--- src/rtl/ctrl_pkg.sv ---
// ============================================================================
// ctrl_pkg : shared field widths, field bit positions, bubble constants and
//            control bundle typedefs for the control pipeline registers.
// Revision : 1.0  initial release
// ============================================================================
`default_nettype none

package ctrl_pkg;

  localparam int CTRL_WB_W  = 2;
  localparam int CTRL_M_W   = 3;
  localparam int CTRL_EX_W  = 8;
  localparam int CTRL_REG_W = 5;

  localparam int WB_REGWRITE = 1;
  localparam int WB_MEMTOREG = 0;
  localparam int M_BRANCH    = 2;
  localparam int M_MEMREAD   = 1;
  localparam int M_MEMWRITE  = 0;

  typedef logic [CTRL_WB_W-1:0]  wb_t;
  typedef logic [CTRL_M_W-1:0]   m_t;
  typedef logic [CTRL_EX_W-1:0]  ex_t;
  typedef logic [CTRL_REG_W-1:0] reg_t;

  localparam wb_t  WB_BUBBLE  = '0;
  localparam m_t   M_BUBBLE   = '0;
  localparam ex_t  EX_BUBBLE  = '0;
  localparam reg_t REG_BUBBLE = '0;

  function automatic logic is_load(input m_t m);
    return m[M_MEMREAD];
  endfunction

endpackage : ctrl_pkg

`default_nettype wire

--- src/rtl/ctrl_pipe_regs_if.sv ---
// ============================================================================
// ctrl_pipe_regs_if : decode-side inputs, per-stage control outputs and the
//                     stall indication of the control pipeline registers.
// Revision : 1.0  initial release
// ============================================================================
`default_nettype none

interface ctrl_pipe_regs_if
  import ctrl_pkg::*;
#(
  parameter int WB_W  = CTRL_WB_W,
  parameter int M_W   = CTRL_M_W,
  parameter int EX_W  = CTRL_EX_W,
  parameter int REG_W = CTRL_REG_W
) ();

  logic             id_valid;
  logic [WB_W-1:0]  id_wb;
  logic [M_W-1:0]   id_m;
  logic [EX_W-1:0]  id_ex;
  logic [REG_W-1:0] id_rs;
  logic [REG_W-1:0] id_rt;
  logic [REG_W-1:0] id_dst;
  logic             flush;

  logic             ex_valid;
  logic [WB_W-1:0]  ex_wb;
  logic [M_W-1:0]   ex_m;
  logic [EX_W-1:0]  ex_ex;
  logic [REG_W-1:0] ex_dst;

  logic             mem_valid;
  logic [WB_W-1:0]  mem_wb;
  logic [M_W-1:0]   mem_m;
  logic [REG_W-1:0] mem_dst;

  logic             wb_valid;
  logic [WB_W-1:0]  wb_wb;
  logic [REG_W-1:0] wb_dst;

  logic             stall_out;

  modport master (
    output id_valid, id_wb, id_m, id_ex, id_rs, id_rt, id_dst, flush,
    input  ex_valid, ex_wb, ex_m, ex_ex, ex_dst,
    input  mem_valid, mem_wb, mem_m, mem_dst,
    input  wb_valid, wb_wb, wb_dst,
    input  stall_out
  );

  modport slave (
    input  id_valid, id_wb, id_m, id_ex, id_rs, id_rt, id_dst, flush,
    output ex_valid, ex_wb, ex_m, ex_ex, ex_dst,
    output mem_valid, mem_wb, mem_m, mem_dst,
    output wb_valid, wb_wb, wb_dst,
    output stall_out
  );

endinterface : ctrl_pipe_regs_if

`default_nettype wire

--- src/rtl/ctrl_stage_reg.sv ---
// ============================================================================
// ctrl_stage_reg : one pipeline stage register with async active-low reset,
//                  load enable and clear-to-bubble (clear wins over load).
// Revision : 1.0  initial release
// ============================================================================
`default_nettype none

module ctrl_stage_reg #(
  parameter int W = 8
) (
  input  wire logic         clk,
  input  wire logic         rst_n,
  input  wire logic         load,
  input  wire logic         clear,
  input  wire logic [W-1:0] d,
  output logic      [W-1:0] q
);

  always_ff @(posedge clk or negedge rst_n) begin
    if (!rst_n) begin
      q <= '0;
    end else if (clear) begin
      q <= '0;
    end else if (load) begin
      q <= d;
    end
  end

endmodule : ctrl_stage_reg

`default_nettype wire

--- src/rtl/ctrl_pipe_regs.sv ---
// ============================================================================
// ctrl_pipe_regs : ID/EX, EX/MEM and MEM/WB control registers with flush and
//                  optional load-use stall (macro LOAD_USE_STALL_EN).
// Revision : 1.0  initial release
// ============================================================================
`default_nettype none

module ctrl_pipe_regs
  import ctrl_pkg::*;
#(
  parameter int WB_W  = CTRL_WB_W,
  parameter int M_W   = CTRL_M_W,
  parameter int EX_W  = CTRL_EX_W,
  parameter int REG_W = CTRL_REG_W
) (
  input wire logic        clk,
  input wire logic        rst_n,
  ctrl_pipe_regs_if.slave bus
);

  localparam int IDEX_W  = 1 + WB_W + M_W + EX_W + REG_W;
  localparam int EXMEM_W = 1 + WB_W + M_W + REG_W;
  localparam int MEMWB_W = 1 + WB_W + REG_W;

  logic [IDEX_W-1:0]  w_idex_d;
  logic [IDEX_W-1:0]  r_idex_q;
  logic [EXMEM_W-1:0] w_exmem_d;
  logic [EXMEM_W-1:0] r_exmem_q;
  logic [MEMWB_W-1:0] w_memwb_d;
  logic [MEMWB_W-1:0] r_memwb_q;

  logic w_hazard;
  logic w_stall;
  logic w_idex_clear;

`ifdef LOAD_USE_STALL_EN
  // A load in EX whose destination feeds the decoding instruction; r0 never hazards.
  assign w_hazard = bus.ex_valid
                  & bus.ex_m[M_MEMREAD]
                  & bus.id_valid
                  & (bus.ex_dst != '0)
                  & ((bus.ex_dst == bus.id_rs) | (bus.ex_dst == bus.id_rt));
`else
  logic unused_src_regs;
  assign unused_src_regs = ^{bus.id_rs, bus.id_rt};
  assign w_hazard        = 1'b0;
`endif

  assign w_stall       = w_hazard & ~bus.flush;
  assign bus.stall_out = w_stall;

  // ID/EX: invalid decode, stall and flush all collapse into a bubble.
  assign w_idex_clear = bus.flush | w_stall | ~bus.id_valid;
  assign w_idex_d     = {bus.id_valid, bus.id_wb, bus.id_m, bus.id_ex, bus.id_dst};

  ctrl_stage_reg #(.W(IDEX_W)) u_idex (
    .clk   (clk),
    .rst_n (rst_n),
    .load  (1'b1),
    .clear (w_idex_clear),
    .d     (w_idex_d),
    .q     (r_idex_q)
  );

  assign {bus.ex_valid, bus.ex_wb, bus.ex_m, bus.ex_ex, bus.ex_dst} = r_idex_q;

  assign w_exmem_d = {bus.ex_valid, bus.ex_wb, bus.ex_m, bus.ex_dst};

  ctrl_stage_reg #(.W(EXMEM_W)) u_exmem (
    .clk   (clk),
    .rst_n (rst_n),
    .load  (1'b1),
    .clear (bus.flush),
    .d     (w_exmem_d),
    .q     (r_exmem_q)
  );

  assign {bus.mem_valid, bus.mem_wb, bus.mem_m, bus.mem_dst} = r_exmem_q;

  // The branch resolving in MEM is older than the flush, so it still retires.
  assign w_memwb_d = {bus.mem_valid, bus.mem_wb, bus.mem_dst};

  ctrl_stage_reg #(.W(MEMWB_W)) u_memwb (
    .clk   (clk),
    .rst_n (rst_n),
    .load  (1'b1),
    .clear (1'b0),
    .d     (w_memwb_d),
    .q     (r_memwb_q)
  );

  assign {bus.wb_valid, bus.wb_wb, bus.wb_dst} = r_memwb_q;

endmodule : ctrl_pipe_regs

`default_nettype wire

--- src/flat_wrapper.sv ---
// flat-port wrapper written by rule: the top's interface ports become plain ports
module ctrl_pipe_regs_flat import ctrl_pkg::*;
#(
  parameter int WB_W  = CTRL_WB_W,
  parameter int M_W   = CTRL_M_W,
  parameter int EX_W  = CTRL_EX_W,
  parameter int REG_W = CTRL_REG_W
)
  (clk, rst_n, bus_id_valid, bus_id_wb, bus_id_m, bus_id_ex, bus_id_rs, bus_id_rt, bus_id_dst, bus_flush, bus_ex_valid, bus_ex_wb, bus_ex_m, bus_ex_ex, bus_ex_dst, bus_mem_valid, bus_mem_wb, bus_mem_m, bus_mem_dst, bus_wb_valid, bus_wb_wb, bus_wb_dst, bus_stall_out);
  ctrl_pipe_regs_if #(.WB_W(WB_W), .M_W(M_W), .EX_W(EX_W), .REG_W(REG_W)) bus_i ();
  input wire logic clk;
  input wire logic rst_n;
  input wire logic [$bits(bus_i.id_valid)-1:0] bus_id_valid;
  input wire logic [$bits(bus_i.id_wb)-1:0] bus_id_wb;
  input wire logic [$bits(bus_i.id_m)-1:0] bus_id_m;
  input wire logic [$bits(bus_i.id_ex)-1:0] bus_id_ex;
  input wire logic [$bits(bus_i.id_rs)-1:0] bus_id_rs;
  input wire logic [$bits(bus_i.id_rt)-1:0] bus_id_rt;
  input wire logic [$bits(bus_i.id_dst)-1:0] bus_id_dst;
  input wire logic [$bits(bus_i.flush)-1:0] bus_flush;
  output wire logic [$bits(bus_i.ex_valid)-1:0] bus_ex_valid;
  output wire logic [$bits(bus_i.ex_wb)-1:0] bus_ex_wb;
  output wire logic [$bits(bus_i.ex_m)-1:0] bus_ex_m;
  output wire logic [$bits(bus_i.ex_ex)-1:0] bus_ex_ex;
  output wire logic [$bits(bus_i.ex_dst)-1:0] bus_ex_dst;
  output wire logic [$bits(bus_i.mem_valid)-1:0] bus_mem_valid;
  output wire logic [$bits(bus_i.mem_wb)-1:0] bus_mem_wb;
  output wire logic [$bits(bus_i.mem_m)-1:0] bus_mem_m;
  output wire logic [$bits(bus_i.mem_dst)-1:0] bus_mem_dst;
  output wire logic [$bits(bus_i.wb_valid)-1:0] bus_wb_valid;
  output wire logic [$bits(bus_i.wb_wb)-1:0] bus_wb_wb;
  output wire logic [$bits(bus_i.wb_dst)-1:0] bus_wb_dst;
  output wire logic [$bits(bus_i.stall_out)-1:0] bus_stall_out;
  assign bus_i.id_valid = bus_id_valid;
  assign bus_i.id_wb = bus_id_wb;
  assign bus_i.id_m = bus_id_m;
  assign bus_i.id_ex = bus_id_ex;
  assign bus_i.id_rs = bus_id_rs;
  assign bus_i.id_rt = bus_id_rt;
  assign bus_i.id_dst = bus_id_dst;
  assign bus_i.flush = bus_flush;
  assign bus_ex_valid = bus_i.ex_valid;
  assign bus_ex_wb = bus_i.ex_wb;
  assign bus_ex_m = bus_i.ex_m;
  assign bus_ex_ex = bus_i.ex_ex;
  assign bus_ex_dst = bus_i.ex_dst;
  assign bus_mem_valid = bus_i.mem_valid;
  assign bus_mem_wb = bus_i.mem_wb;
  assign bus_mem_m = bus_i.mem_m;
  assign bus_mem_dst = bus_i.mem_dst;
  assign bus_wb_valid = bus_i.wb_valid;
  assign bus_wb_wb = bus_i.wb_wb;
  assign bus_wb_dst = bus_i.wb_dst;
  assign bus_stall_out = bus_i.stall_out;
  ctrl_pipe_regs #(.WB_W(WB_W), .M_W(M_W), .EX_W(EX_W), .REG_W(REG_W)) u_core (.clk(clk), .rst_n(rst_n), .bus(bus_i));
endmodule
--- config.mk ---
export PLATFORM = asap7
export DESIGN_NAME = ctrl_pipe_regs_flat
export DESIGN_NICKNAME = d
export VERILOG_FILES = /design/src/rtl/ctrl_pkg.sv /design/src/rtl/ctrl_pipe_regs_if.sv /design/src/rtl/ctrl_stage_reg.sv /design/src/rtl/ctrl_pipe_regs.sv /design/src/flat_wrapper.sv
export SDC_FILE = /design/constraint.sdc
export NUM_CORES = 1
export LEC_CHECK = 0
export BUFFER_PORTS_ARGS = -buffer_cell BUFx4_ASAP7_75t_R
export CAP_MARGIN = 10
export CORE_MARGIN = 1
export CORE_UTILIZATION = 40
export CORNER = TC
export CTS_CLUSTER_SIZE = 12
export DETAILED_ROUTE_END_ITERATION = 7
export GPL_ROUTABILITY_DRIVEN = 0
export PLACE_DENSITY_LB_ADDON = 0.1
export RECOVER_POWER = 100
export SYNTH_ARGS = -nofsm -noshare
export SYNTH_HDL_FRONTEND = slang
export SYNTH_SLANG_ARGS = --single-unit
--- constraint.sdc ---
# times in ps, capacitances in fF
create_clock -name clk -period 120 [get_ports clk]
set_input_delay 24 -clock clk [delete_from_list [all_inputs] [get_ports clk]]
set_output_delay 24 -clock clk [all_outputs]
set_load 3 [all_outputs]
==> results of run 1 <==
==> registers in the layout, indices dropped and copies added, names as in the netlist <==
signal,count
u_core.u_exmem.q,11
u_core.u_idex.q,19
u_core.u_memwb.q,8
==> final cells by class <==
class,instances,area (µm²)
fillers,259,16.1
flip-flops and latches,38,14.4
repair buffers,97,10.7
multi-input cells,30,3.73
inverters,39,1.72
tie cells,39,1.71
well taps,52,1.52
clock buffers,7,0.510
==> how the worst max path moves through the flow <==
stage / endpoint / depth (start not counted) / slack (ps)
2_1_floorplan: bus_ex_dst[0] / 1 / 13
3_3_place_gp: u_core.u_idex.q[3]$_DFF_PN0_ / 3 / -4
3_5_place_dp: u_core.u_idex.q[4]$_DFF_PN0_ / 3 / -6
4_1_cts: bus_ex_dst[2] / 2 / -60
5_1_grt: bus_ex_dst[4] / 2 / -66
6_report: bus_ex_dst[2] / 2 / -58
==> worst register-to-register path: cells and delay by family, from the launching register on <==
family        cells  stage delay (ps)
buf+inv           2               41
flops             1               65
simple gates      1                9
==> cells by family after synthesis <==
kind of cell	Yosys count
buf+inv	44
flops	38
simple gates	30
other cells	2
==> Yosys cell counts, drive strengths merged <==
library cell / number / area (µm²)
DFFASRHQN: 38 / 14.4
AND2: 1 / 0.0875
NOR2: 11 / 0.962
TIEHI: 1 / 0.0437
TIELO: 1 / 0.0437
INV: 39 / 1.76
BUF: 5 / 0.860
AND3: 18 / 2.62
==> metal layers <==
layer	track usage (%)	wire, µm
M6	0	0
M5	3.18	29
M7	0	0
M4	3.99	41
M3	12.3	180
M2	8.21	93
==> power by group through the flow <==
stage | clock, mW | sequential, mW | combinational, mW
2_1_floorplan | 0 | 0.254 | 0.0550
3_3_place_gp | 0 | 0.253 | 0.106
3_5_place_dp | 0 | 0.254 | 0.107
4_1_cts | 0.171 | 0.246 | 0.128
5_1_grt | 0.180 | 0.246 | 0.138
6_report | 0.166 | 0.246 | 0.132
==> what timing repair did <==
item,CTS,global route
resized for setup,77,2
setup endpoints to repair,38,42
endpoints found under the hold margin,47,14
setup buffers,5,6
hold buffers,10,10
==> results by group, run 1 <==
Floorplanning
  – Die Ht: 9.21 µm
  – Die area: 84.8 µm²
  – Core Region: 50.4 µm²
  – Initial cell density of the core: 41.2%
  – Ports: 71
  – Row Count: 26
  – Die width: 9.21 µm

Synthesis
  – Netlist Area Pre-Place: 20.8 µm²
  – Syn Inst Count: 114
  – Synthesis Warnings: 1
  – Adder-cell area share of the yosys netlist: 0%
  – Post-Synthesis Mean Instance Area: 0.182 µm²
  – Synth cell types: 13
  – XOR/XNOR Fraction of Synth Area: 0%
  – Simple-gate area share of the yosys netlist: 17.7%
  – Largest family of logic cells by synthesized area: simple AND/OR/NAND/NOR gates
  – Yosys reg bits: 38
  – Post-synthesis compound-gate area fraction: 0%
  – Register area share after synthesis: 69.3%

Worst hold path
  – Worst Hold End: u_core.u_idex.q[7]$_DFF_PN0_
  – Hold Path Stages: 3
  – Path type of the worst min-delay path: primary input to flip-flop
  – Hold Path Origin: bus_id_ex[2]

Cells and area
  – Final nets: 282
  – Fin util: 68.1%
  – Antenna cells: 0
  – Post-route design area: 34.3 µm²
  – Final non-filler cell total: 302
  – Most frequent cells in the layout: BUFx6f, INVx1, DFFASRHQNx1, TIEHIx1, BUFx2
  – P&R area growth vs syn: 65.1%
  – Share of cells above drive strength 1: 46.4%
  – Commonest non-fill, non-tap cell in the layout: BUFx6f

Placement
  – Dpl ws: -6.25 ps
  – Placed Area: 30.2 µm²
  – PortBufs: 59
  – DP HPWL: 267 µm
  – Placed insts: 269

Drt
  – Wirelength per Cell: 1.14 µm
  – Wire length after detailed routing: 345 µm
  – Total number of vias: 1,332
  – Starting DRT DRC Count: 5
  – Drc violations: 0
  – Via-to-Cell Ratio: 4.41
  – Initial DRT Pass Iterations: 4
  – Post-DRT Antenna Nets: 0

Clocking
  – Root Driver: BUFx2
  – Num CTS Buffers: 5
  – CTS sink count: 38
  – Clock tree buffer depth: 2
  – H-tree Lvls: 2
  – CTS tree: built
  – Clock-pin slew on the worst setup and hold paths: 31 ps
  – Clk Latency, worst-skew pair: 50 ps

Worst setup path
  – WP data required: 96 ps
  – Critical path type: flip-flop to primary output
  – FF-to-FF End: u_core.u_exmem.q[5]$_DFF_PN0_
  – R2R Setup Slk: -11 ps
  – Max FO, Critical Path: 2
  – Critical path capture point type: primary output
  – FF-to-FF path depth: 3
  – Worst path bufs/invs: 2
  – CP startpoint kind: flip-flop
  – Top delay family on crit path: flip-flops
  – Crit path largest cell delay: 66 ps
  – CP Cell Sequence: INVx1, BUFx6f
  – Arr. time, crit path: 154 ps
  – Worst R2R Start: u_core.u_idex.q[13]$_DFF_PN0_
  – CP max stage cell: DFFASRHQNx1
  – Crit path from: u_core.u_idex.q[2]$_DFF_PN0_

Pwr
  – Seq pwr share: 45.2%
  – Maximum vdd drop: 3.58 mV
  – NetSw: 172 µW
  – Tot Pwr: 543 µW
  – Pwr dens: 15,800 mW/mm²
  – Comb pwr share: 24.3%
  – Internal: 371 µW
  – Leak pwr: 30.4 nW
  – Sw Ratio: 31.7%
  – Clk network pwr share: 30.6%

Timing
  – Fin crit period: 178 ps
  – Worst Skew: 3.91 ps
  – Fmax: 5630 MHz
  – Period utilization: 148%
  – Min Hold Slack: 8.47 ps
  – Final hold violation count: 0
  – Slew margin rel.: 49.4%
  – RSZ-0062 raised after global routing: true
  – Fin worst setup slack: -57.7 ps
  – Setup TNS: -1978 ps
  – Final setup fails: 42
  – Final Max Tran Viols: 0
  – Tightest Pin Transition: 162 ps

Flow run
  – Max-cap violations: 0

Global routing
  – Total gr overflow: 0
  – Total track usage: 5.63%
  – Vias in the first global route: 1,431
  – First-pass GRT wire length: 603 µm
  – Largest net degree at the start of global routing: 39

Status
  – Violated checks: negative setup slack
  – Status: finished, violations left
No activity file was read; power rests on OpenSTA's default activity.
==> run 2: changes to the inputs <==
--- a/config.mk
+++ b/config.mk
@@ -10,11 +10,13 @@
 export CORE_MARGIN = 1
 export CORE_UTILIZATION = 40
 export CORNER = TC
-export CTS_CLUSTER_SIZE = 12
+export CTS_CLUSTER_SIZE = 40
 export DETAILED_ROUTE_END_ITERATION = 7
 export GPL_ROUTABILITY_DRIVEN = 0
+export MAX_ROUTING_LAYER = M5
 export PLACE_DENSITY_LB_ADDON = 0.1
 export RECOVER_POWER = 100
+export SKIP_LAST_GASP = 1
 export SYNTH_ARGS = -nofsm -noshare
 export SYNTH_HDL_FRONTEND = slang
 export SYNTH_SLANG_ARGS = --single-unit
==> results by group, run 2 (synthesized netlist as in run 1, its figures left out) <==
Global routing
  – Vias in the first global route: 1,446 (was 1,431)
  – Total gr overflow: 0 (unchanged)
  – Total track usage: 7.56% (was 5.63%)
  – Largest net degree at the start of global routing: 39 (unchanged)
  – First-pass GRT wire length: 614 µm (was 603 µm)

Cells and area
  – Max FFs per register: 19 (unchanged)
  – Antenna cells: 0 (unchanged)
  – Most frequent cells in the layout: BUFx6f, DFFASRHQNx1, TIEHIx1 (was BUFx6f, INVx1, DFFASRHQNx1, TIEHIx1, BUFx2)
  – Most flop-heavy register: u_core.u_idex.q (unchanged)
  – Share of cells above drive strength 1: 47.2% (was 46.4%)
  – P&R area growth vs syn: 66.6% (was 65.1%)
  – Commonest non-fill, non-tap cell in the layout: BUFx6f (unchanged)
  – Biggest regs: u_core.u_idex.q (19), u_core.u_exmem.q (11), u_core.u_memwb.q (8) (unchanged)
  – Final nets: 286 (was 282)
  – Fillcell total: 257 (was 259)
  – Post-route design area: 34.6 µm² (was 34.3 µm²)

Floorplanning
  – Initial cell density of the core: 41.2% (unchanged)
  – Die Ht: 9.21 µm (unchanged)
  – Die width: 9.21 µm (unchanged)
  – Row Count: 26 (unchanged)
  – Ports: 71 (unchanged)
  – Core Region: 50.4 µm² (unchanged)
  – Die area: 84.8 µm² (unchanged)

Timing
  – Fmax: 5630 MHz (about the same)
  – Final Max Tran Viols: 0 (unchanged)
  – Final hold violation count: 0 (unchanged)
  – Tightest Pin Transition: 164 ps (was 162 ps)
  – Worst Skew: 4.05 ps (was 3.91 ps)
  – Period utilization: 148% (about the same)
  – RSZ-0062 raised after global routing: true (unchanged)
  – Fin worst setup slack: -57.6 ps (was -57.7 ps)
  – Slew margin rel.: 48.9% (was 49.4%)
  – Fin crit period: 178 ps (about the same)
  – Final setup fails: 45 (was 42)
  – Setup TNS: -2010 ps (was -1978 ps)

Drt
  – Post-DRT Antenna Nets: 0 (unchanged)
  – Starting DRT DRC Count: 9 (was 5)
  – Via-to-Cell Ratio: 4.55 (was 4.41)
  – M4 Wirelength: 35 µm (was 41 µm)
  – Initial DRT Pass Iterations: 2 (was 4)
  – Wirelength per Cell: 1.20 µm (was 1.14 µm)
  – Total number of vias: 1,392 (was 1,332)
  – Wire length after detailed routing: 366 µm (was 345 µm)
  – Drc violations: 0 (unchanged)
  – M3 Wirelength: 194 µm (was 180 µm)
  – Wl on M2: 106 µm (was 93 µm)

Clocking
  – Clk Latency, worst-skew pair: 50 ps (about the same)
  – CTS sink count: 38 (unchanged)
  – Num CTS Buffers: 5 (unchanged)
  – Clock tree buffer depth: 2 (unchanged)
  – Root Driver: BUFx2 (unchanged)
  – Clock-pin slew on the worst setup and hold paths: 31 ps (about the same)
  – CTS tree: built (unchanged)
  – H-tree Lvls: 2 (unchanged)

Status
  – Status: finished, violations left (unchanged)
  – Violated checks: negative setup slack (unchanged)

Worst setup path
  – Worst path bufs/invs: 2 (unchanged)
  – Crit path largest cell delay: 67 ps (was 66 ps)
  – CP startpoint kind: flip-flop (unchanged)
  – Arr. time, crit path: 154 ps (about the same)
  – Critical path type: flip-flop to primary output (unchanged)
  – Critical path capture point type: primary output (unchanged)
  – CP max stage cell: DFFASRHQNx1 (unchanged)
  – Top delay family on crit path: flip-flops (unchanged)
  – WP data required: 96 ps (about the same)
  – Max FO, Critical Path: 2 (unchanged)
  – CP Cell Sequence: INVx1, BUFx6f (unchanged)

Pwr
  – Tot Pwr: 546 µW (was 543 µW)
  – Leak pwr: 31.1 nW (was 30.4 nW)
  – Maximum vdd drop: 3.61 mV (was 3.58 mV)
  – Pwr dens: 15,800 mW/mm² (about the same)

Placement
  – Placed Area: 30.2 µm² (unchanged)
  – Dpl ws: -6.32 ps (was -6.25 ps)
  – PortBufs: 59 (unchanged)
  – DP HPWL: 266 µm (was 267 µm)

Worst hold path
  – Path type of the worst min-delay path: primary input to flip-flop (unchanged)

Flow run
  – Max-cap violations: 0 (unchanged)
[run 2: cell count changes in the layout (fill, tap and decap cells not counted)]
cell	change
NOR2x1	+1
INVx2	+1
NOR2x2	-1
INVx1	-1
BUFx3	+4
[run 2: cell type report]
type                            instances  area (µm²)  area share [%]
Inverter                               39        1.74            5.01
Multi-Input combinational cell         30        3.67            10.6
Tap cell                               52        1.52            4.38
Tie cell                               39        1.71            4.92
Clock buffer                            7       0.510            1.47
Timing Repair Buffer                  101        11.1            32.0
Sequential cell                        38        14.4            41.6
[run 2: where the power goes]
part / switching (mW) / leakage (nW) / internal (mW)
combinational: 0.0612 / 24.9 / 0.0728
sequential: 0.00477 / 5.66 / 0.241
clock: 0.108 / 0.477 / 0.0589
[run 2: per-layer routing]
metal	global-route usage (%)	vias up	part of all wire, %
M4	3.47	41	9.6
M2	9.23	719	29
M3	12.3	79	53
M5	3.48	0	8.2
M6	-	0	0
M7	-	-	0
M1	-	553	-
[run 2: path summary, 6_finish.rpt]
path | start | endpoint | slack [ps] | cells past startpoint
min | bus_id_ex[2] | u_core.u_idex.q[7]$_DFF_PN0_ | 8 | 3
max in group asynchronous | rst_n | u_core.u_idex.q[9]$_DFF_PN0_ | 56 | 3
max reg2reg | u_core.u_idex.q[13]$_DFF_PN0_ | u_core.u_exmem.q[5]$_DFF_PN0_ | -11 | 3
min reg2reg | u_core.u_exmem.q[9]$_DFF_PN0_ | u_core.u_memwb.q[6]$_DFF_PN0_ | 50 | 1
min in group asynchronous | rst_n | u_core.u_memwb.q[5]$_DFF_PN0_ | 30 | 3
max | u_core.u_idex.q[14]$_DFF_PN0_ | bus_ex_m[1] | -58 | 2
[run 2: tightest hold or removal path, cell delays in order]
cell and delay [ps]:
BUFx2 15, BUFx4 24, AND3x1 16
[run 2: repair_timing]
action,in CTS,in global routing
cloned,0,0
setup buffers,6,9
resized for setup,76,2
hold endpoints to repair,47,16
setup endpoints to repair,38,42
hold buffers,10,10
[run 2: per-stage QoR]
step	cells	utilization, %	hold WS [ps]
2_1_floorplan	151	-	2.84
3_3_place_gp	269	59.9	44.8
3_5_place_dp	269	59.9	45.6
4_1_cts	292	66.7	0.00645
5_1_grt	306	68.7	3.95
6_report	306	68.7	8.04
==> run 3: changes to the inputs <==
--- a/config.mk
+++ b/config.mk
@@ -15,7 +15,6 @@
 export GPL_ROUTABILITY_DRIVEN = 0
 export MAX_ROUTING_LAYER = M5
 export PLACE_DENSITY_LB_ADDON = 0.1
-export RECOVER_POWER = 100
 export SKIP_LAST_GASP = 1
 export SYNTH_ARGS = -nofsm -noshare
 export SYNTH_HDL_FRONTEND = slang
==> results by group, run 3 (synthesized netlist as in run 1, its figures left out) <==
Timing
  – RSZ-0062 raised after global routing: true (unchanged)
  – Tightest Pin Transition: 90.6 ps (was 164 ps)
  – Final hold violation count: 0 (unchanged)
  – Final Max Tran Viols: 0 (unchanged)
  – Fmax: 5630 MHz (about the same)
  – Worst Skew: 4.05 ps (unchanged)
  – Period utilization: 148% (about the same)
  – Slew margin rel.: 71.7% (was 48.9%)
  – Fin worst setup slack: -57.6 ps (about the same)
  – Fin crit period: 178 ps (about the same)
  – Final setup fails: 45 (unchanged)

Worst setup path
  – FF-to-FF path depth: 3 (unchanged)
  – CP Cell Sequence: INVx1, BUFx6f (unchanged)
  – Worst path bufs/invs: 2 (unchanged)
  – WP data required: 96 ps (about the same)
  – Crit path largest cell delay: 67 ps (about the same)
  – Max FO, Critical Path: 2 (unchanged)
  – Top delay family on crit path: flip-flops (unchanged)
  – Arr. time, crit path: 154 ps (about the same)
  – Critical path depth: 2 (unchanged)
  – CP startpoint kind: flip-flop (unchanged)
  – CP max stage cell: DFFASRHQNx1 (unchanged)
  – Critical path type: flip-flop to primary output (unchanged)
  – Critical path capture point type: primary output (unchanged)

Cells and area
  – Most frequent cells in the layout: BUFx6f, DFFASRHQNx1, TIEHIx1 (unchanged)
  – P&R area growth vs syn: 67.0% (was 66.6%)
  – Share of cells above drive strength 1: 47.6% (was 47.2%)
  – Max FFs per register: 19 (unchanged)
  – Most flop-heavy register: u_core.u_idex.q (unchanged)
  – Final non-filler cell total: 306 (unchanged)
  – Final nets: 286 (unchanged)
  – Biggest regs: u_core.u_idex.q (19), u_core.u_exmem.q (11), u_core.u_memwb.q (8) (unchanged)
  – Antenna cells: 0 (unchanged)
  – Commonest non-fill, non-tap cell in the layout: BUFx6f (unchanged)

Floorplanning
  – Core Region: 50.4 µm² (unchanged)
  – Ports: 71 (unchanged)
  – Die width: 9.21 µm (unchanged)
  – Initial cell density of the core: 41.2% (unchanged)
  – Die area: 84.8 µm² (unchanged)
  – Die Ht: 9.21 µm (unchanged)
  – Row Count: 26 (unchanged)

Drt
  – DR top layer: M5 (unchanged)
  – Post-DRT Antenna Nets: 0 (unchanged)
  – Drc violations: 0 (unchanged)
  – Wire length after detailed routing: 367 µm (was 366 µm)
  – Starting DRT DRC Count: 9 (unchanged)
  – Wirelength per Cell: 1.20 µm (about the same)
  – M3 Wirelength: 195 µm (was 194 µm)
  – Wl on M2: 106 µm (unchanged)
  – Via-to-Cell Ratio: 4.55 (about the same)
  – Total number of vias: 1,393 (was 1,392)
  – Initial DRT Pass Iterations: 2 (unchanged)
  – M4 Wirelength: 35 µm (unchanged)

Placement
  – PortBufs: 59 (unchanged)
  – Placed insts: 269 (unchanged)
  – Dpl ws: -6.32 ps (unchanged)
  – DP HPWL: 266 µm (unchanged)

Pwr
  – Comb pwr share: 24.6% (was 24.5%)
  – Clk network pwr share: 30.5% (about the same)
  – Maximum vdd drop: 3.61 mV (about the same)
  – NetSw: 174 µW (about the same)
  – Tot Pwr: 547 µW (was 546 µW)
  – Sw Ratio: 31.8% (about the same)
  – Leak pwr: 31.2 nW (was 31.1 nW)
  – Seq pwr share: 44.9% (was 45.0%)
  – Internal: 373 µW (about the same)
  – Pwr dens: 15,800 mW/mm² (about the same)

Clocking
  – Clock tree buffer depth: 2 (unchanged)
  – CTS tree: built (unchanged)
  – Num CTS Buffers: 5 (unchanged)
  – H-tree Lvls: 2 (unchanged)
  – CTS sink count: 38 (unchanged)
  – Clock-pin slew on the worst setup and hold paths: 31 ps (about the same)
  – Clk Latency, worst-skew pair: 50 ps (about the same)
  – Root Driver: BUFx2 (unchanged)

Status
  – Status: finished, violations left (unchanged)
  – Violated checks: negative setup slack (unchanged)

Flow run
  – Max-cap violations: 0 (unchanged)

Worst hold path
  – Path type of the worst min-delay path: primary input to flip-flop (unchanged)
  – Hold Path Stages: 3 (unchanged)

Global routing
  – Total gr overflow: 0 (unchanged)
  – Total track usage: 7.56% (unchanged)
  – Vias in the first global route: 1,446 (unchanged)
  – Largest net degree at the start of global routing: 39 (unchanged)
  – First-pass GRT wire length: 614 µm (unchanged)
-- run 3: power groups by stage --
stage / sequential [mW] / clock, mW / combinational, mW
detailed placement: 0.254 / 0 / 0.107
global placement: 0.253 / 0 / 0.106
finish: 0.246 / 0.167 / 0.135
CTS: 0.246 / 0.171 / 0.128
global route: 0.246 / 0.181 / 0.141
floorplan: 0.254 / 0 / 0.0550
-- run 3: cell type report --
type | instances | area, µm²
fill | 256 | 15.7
sequential | 38 | 14.4
tie | 39 | 1.71
inverter | 39 | 1.79
clock buffer | 7 | 0.510
tap | 52 | 1.52
multi-input combinational | 30 | 3.67
timing repair buffer | 101 | 11.1
-- run 3: metal layers --
metal / track usage [%] / vias up
M4: 3.47 / 41
M2: 9.23 / 720
M7: - / -
M3: 12.3 / 79
M6: - / 0
M1: - / 553
M5: 3.48 / 0
-- run 3: what timing repair did --
item	4_1_cts	5_1_grt
endpoints found under the hold margin	47	16
hold buffers	10	10
pin swaps	0	0
endpoints found under the setup margin	38	42
resized for setup	76	2
setup buffers	6	9
-- run 3: worst min-delay path, stage by stage --
cell	delay (ps)
BUFx2	15
BUFx4	24
AND3x1	16
-- run 3: path summary, 6_finish.rpt --
path	start	end	slack, ps
setup / recovery	u_core.u_idex.q[14]$_DFF_PN0_	bus_ex_m[1]	-58
hold / removal	bus_id_ex[2]	u_core.u_idex.q[7]$_DFF_PN0_	8
setup reg to reg	u_core.u_idex.q[13]$_DFF_PN0_	u_core.u_exmem.q[5]$_DFF_PN0_	-11
hold reg to reg	u_core.u_exmem.q[9]$_DFF_PN0_	u_core.u_memwb.q[6]$_DFF_PN0_	50
max in group asynchronous	rst_n	u_core.u_idex.q[9]$_DFF_PN0_	77
min in group asynchronous	rst_n	u_core.u_memwb.q[5]$_DFF_PN0_	16
-- run 3: through the flow --
step                      utilization [%]  area, µm²  hold WS [ps]  setup TNS [ps]
after detailed placement             59.9       30.2          45.6           -81.9
after floorplan                         -       22.4          2.84               0
after global placement               59.9       30.2          44.8           -49.7
final                                68.9       34.7          8.05           -2009
after CTS                            66.7       33.6       0.00645           -2069
after global routing                 68.9       34.7          3.95           -2331
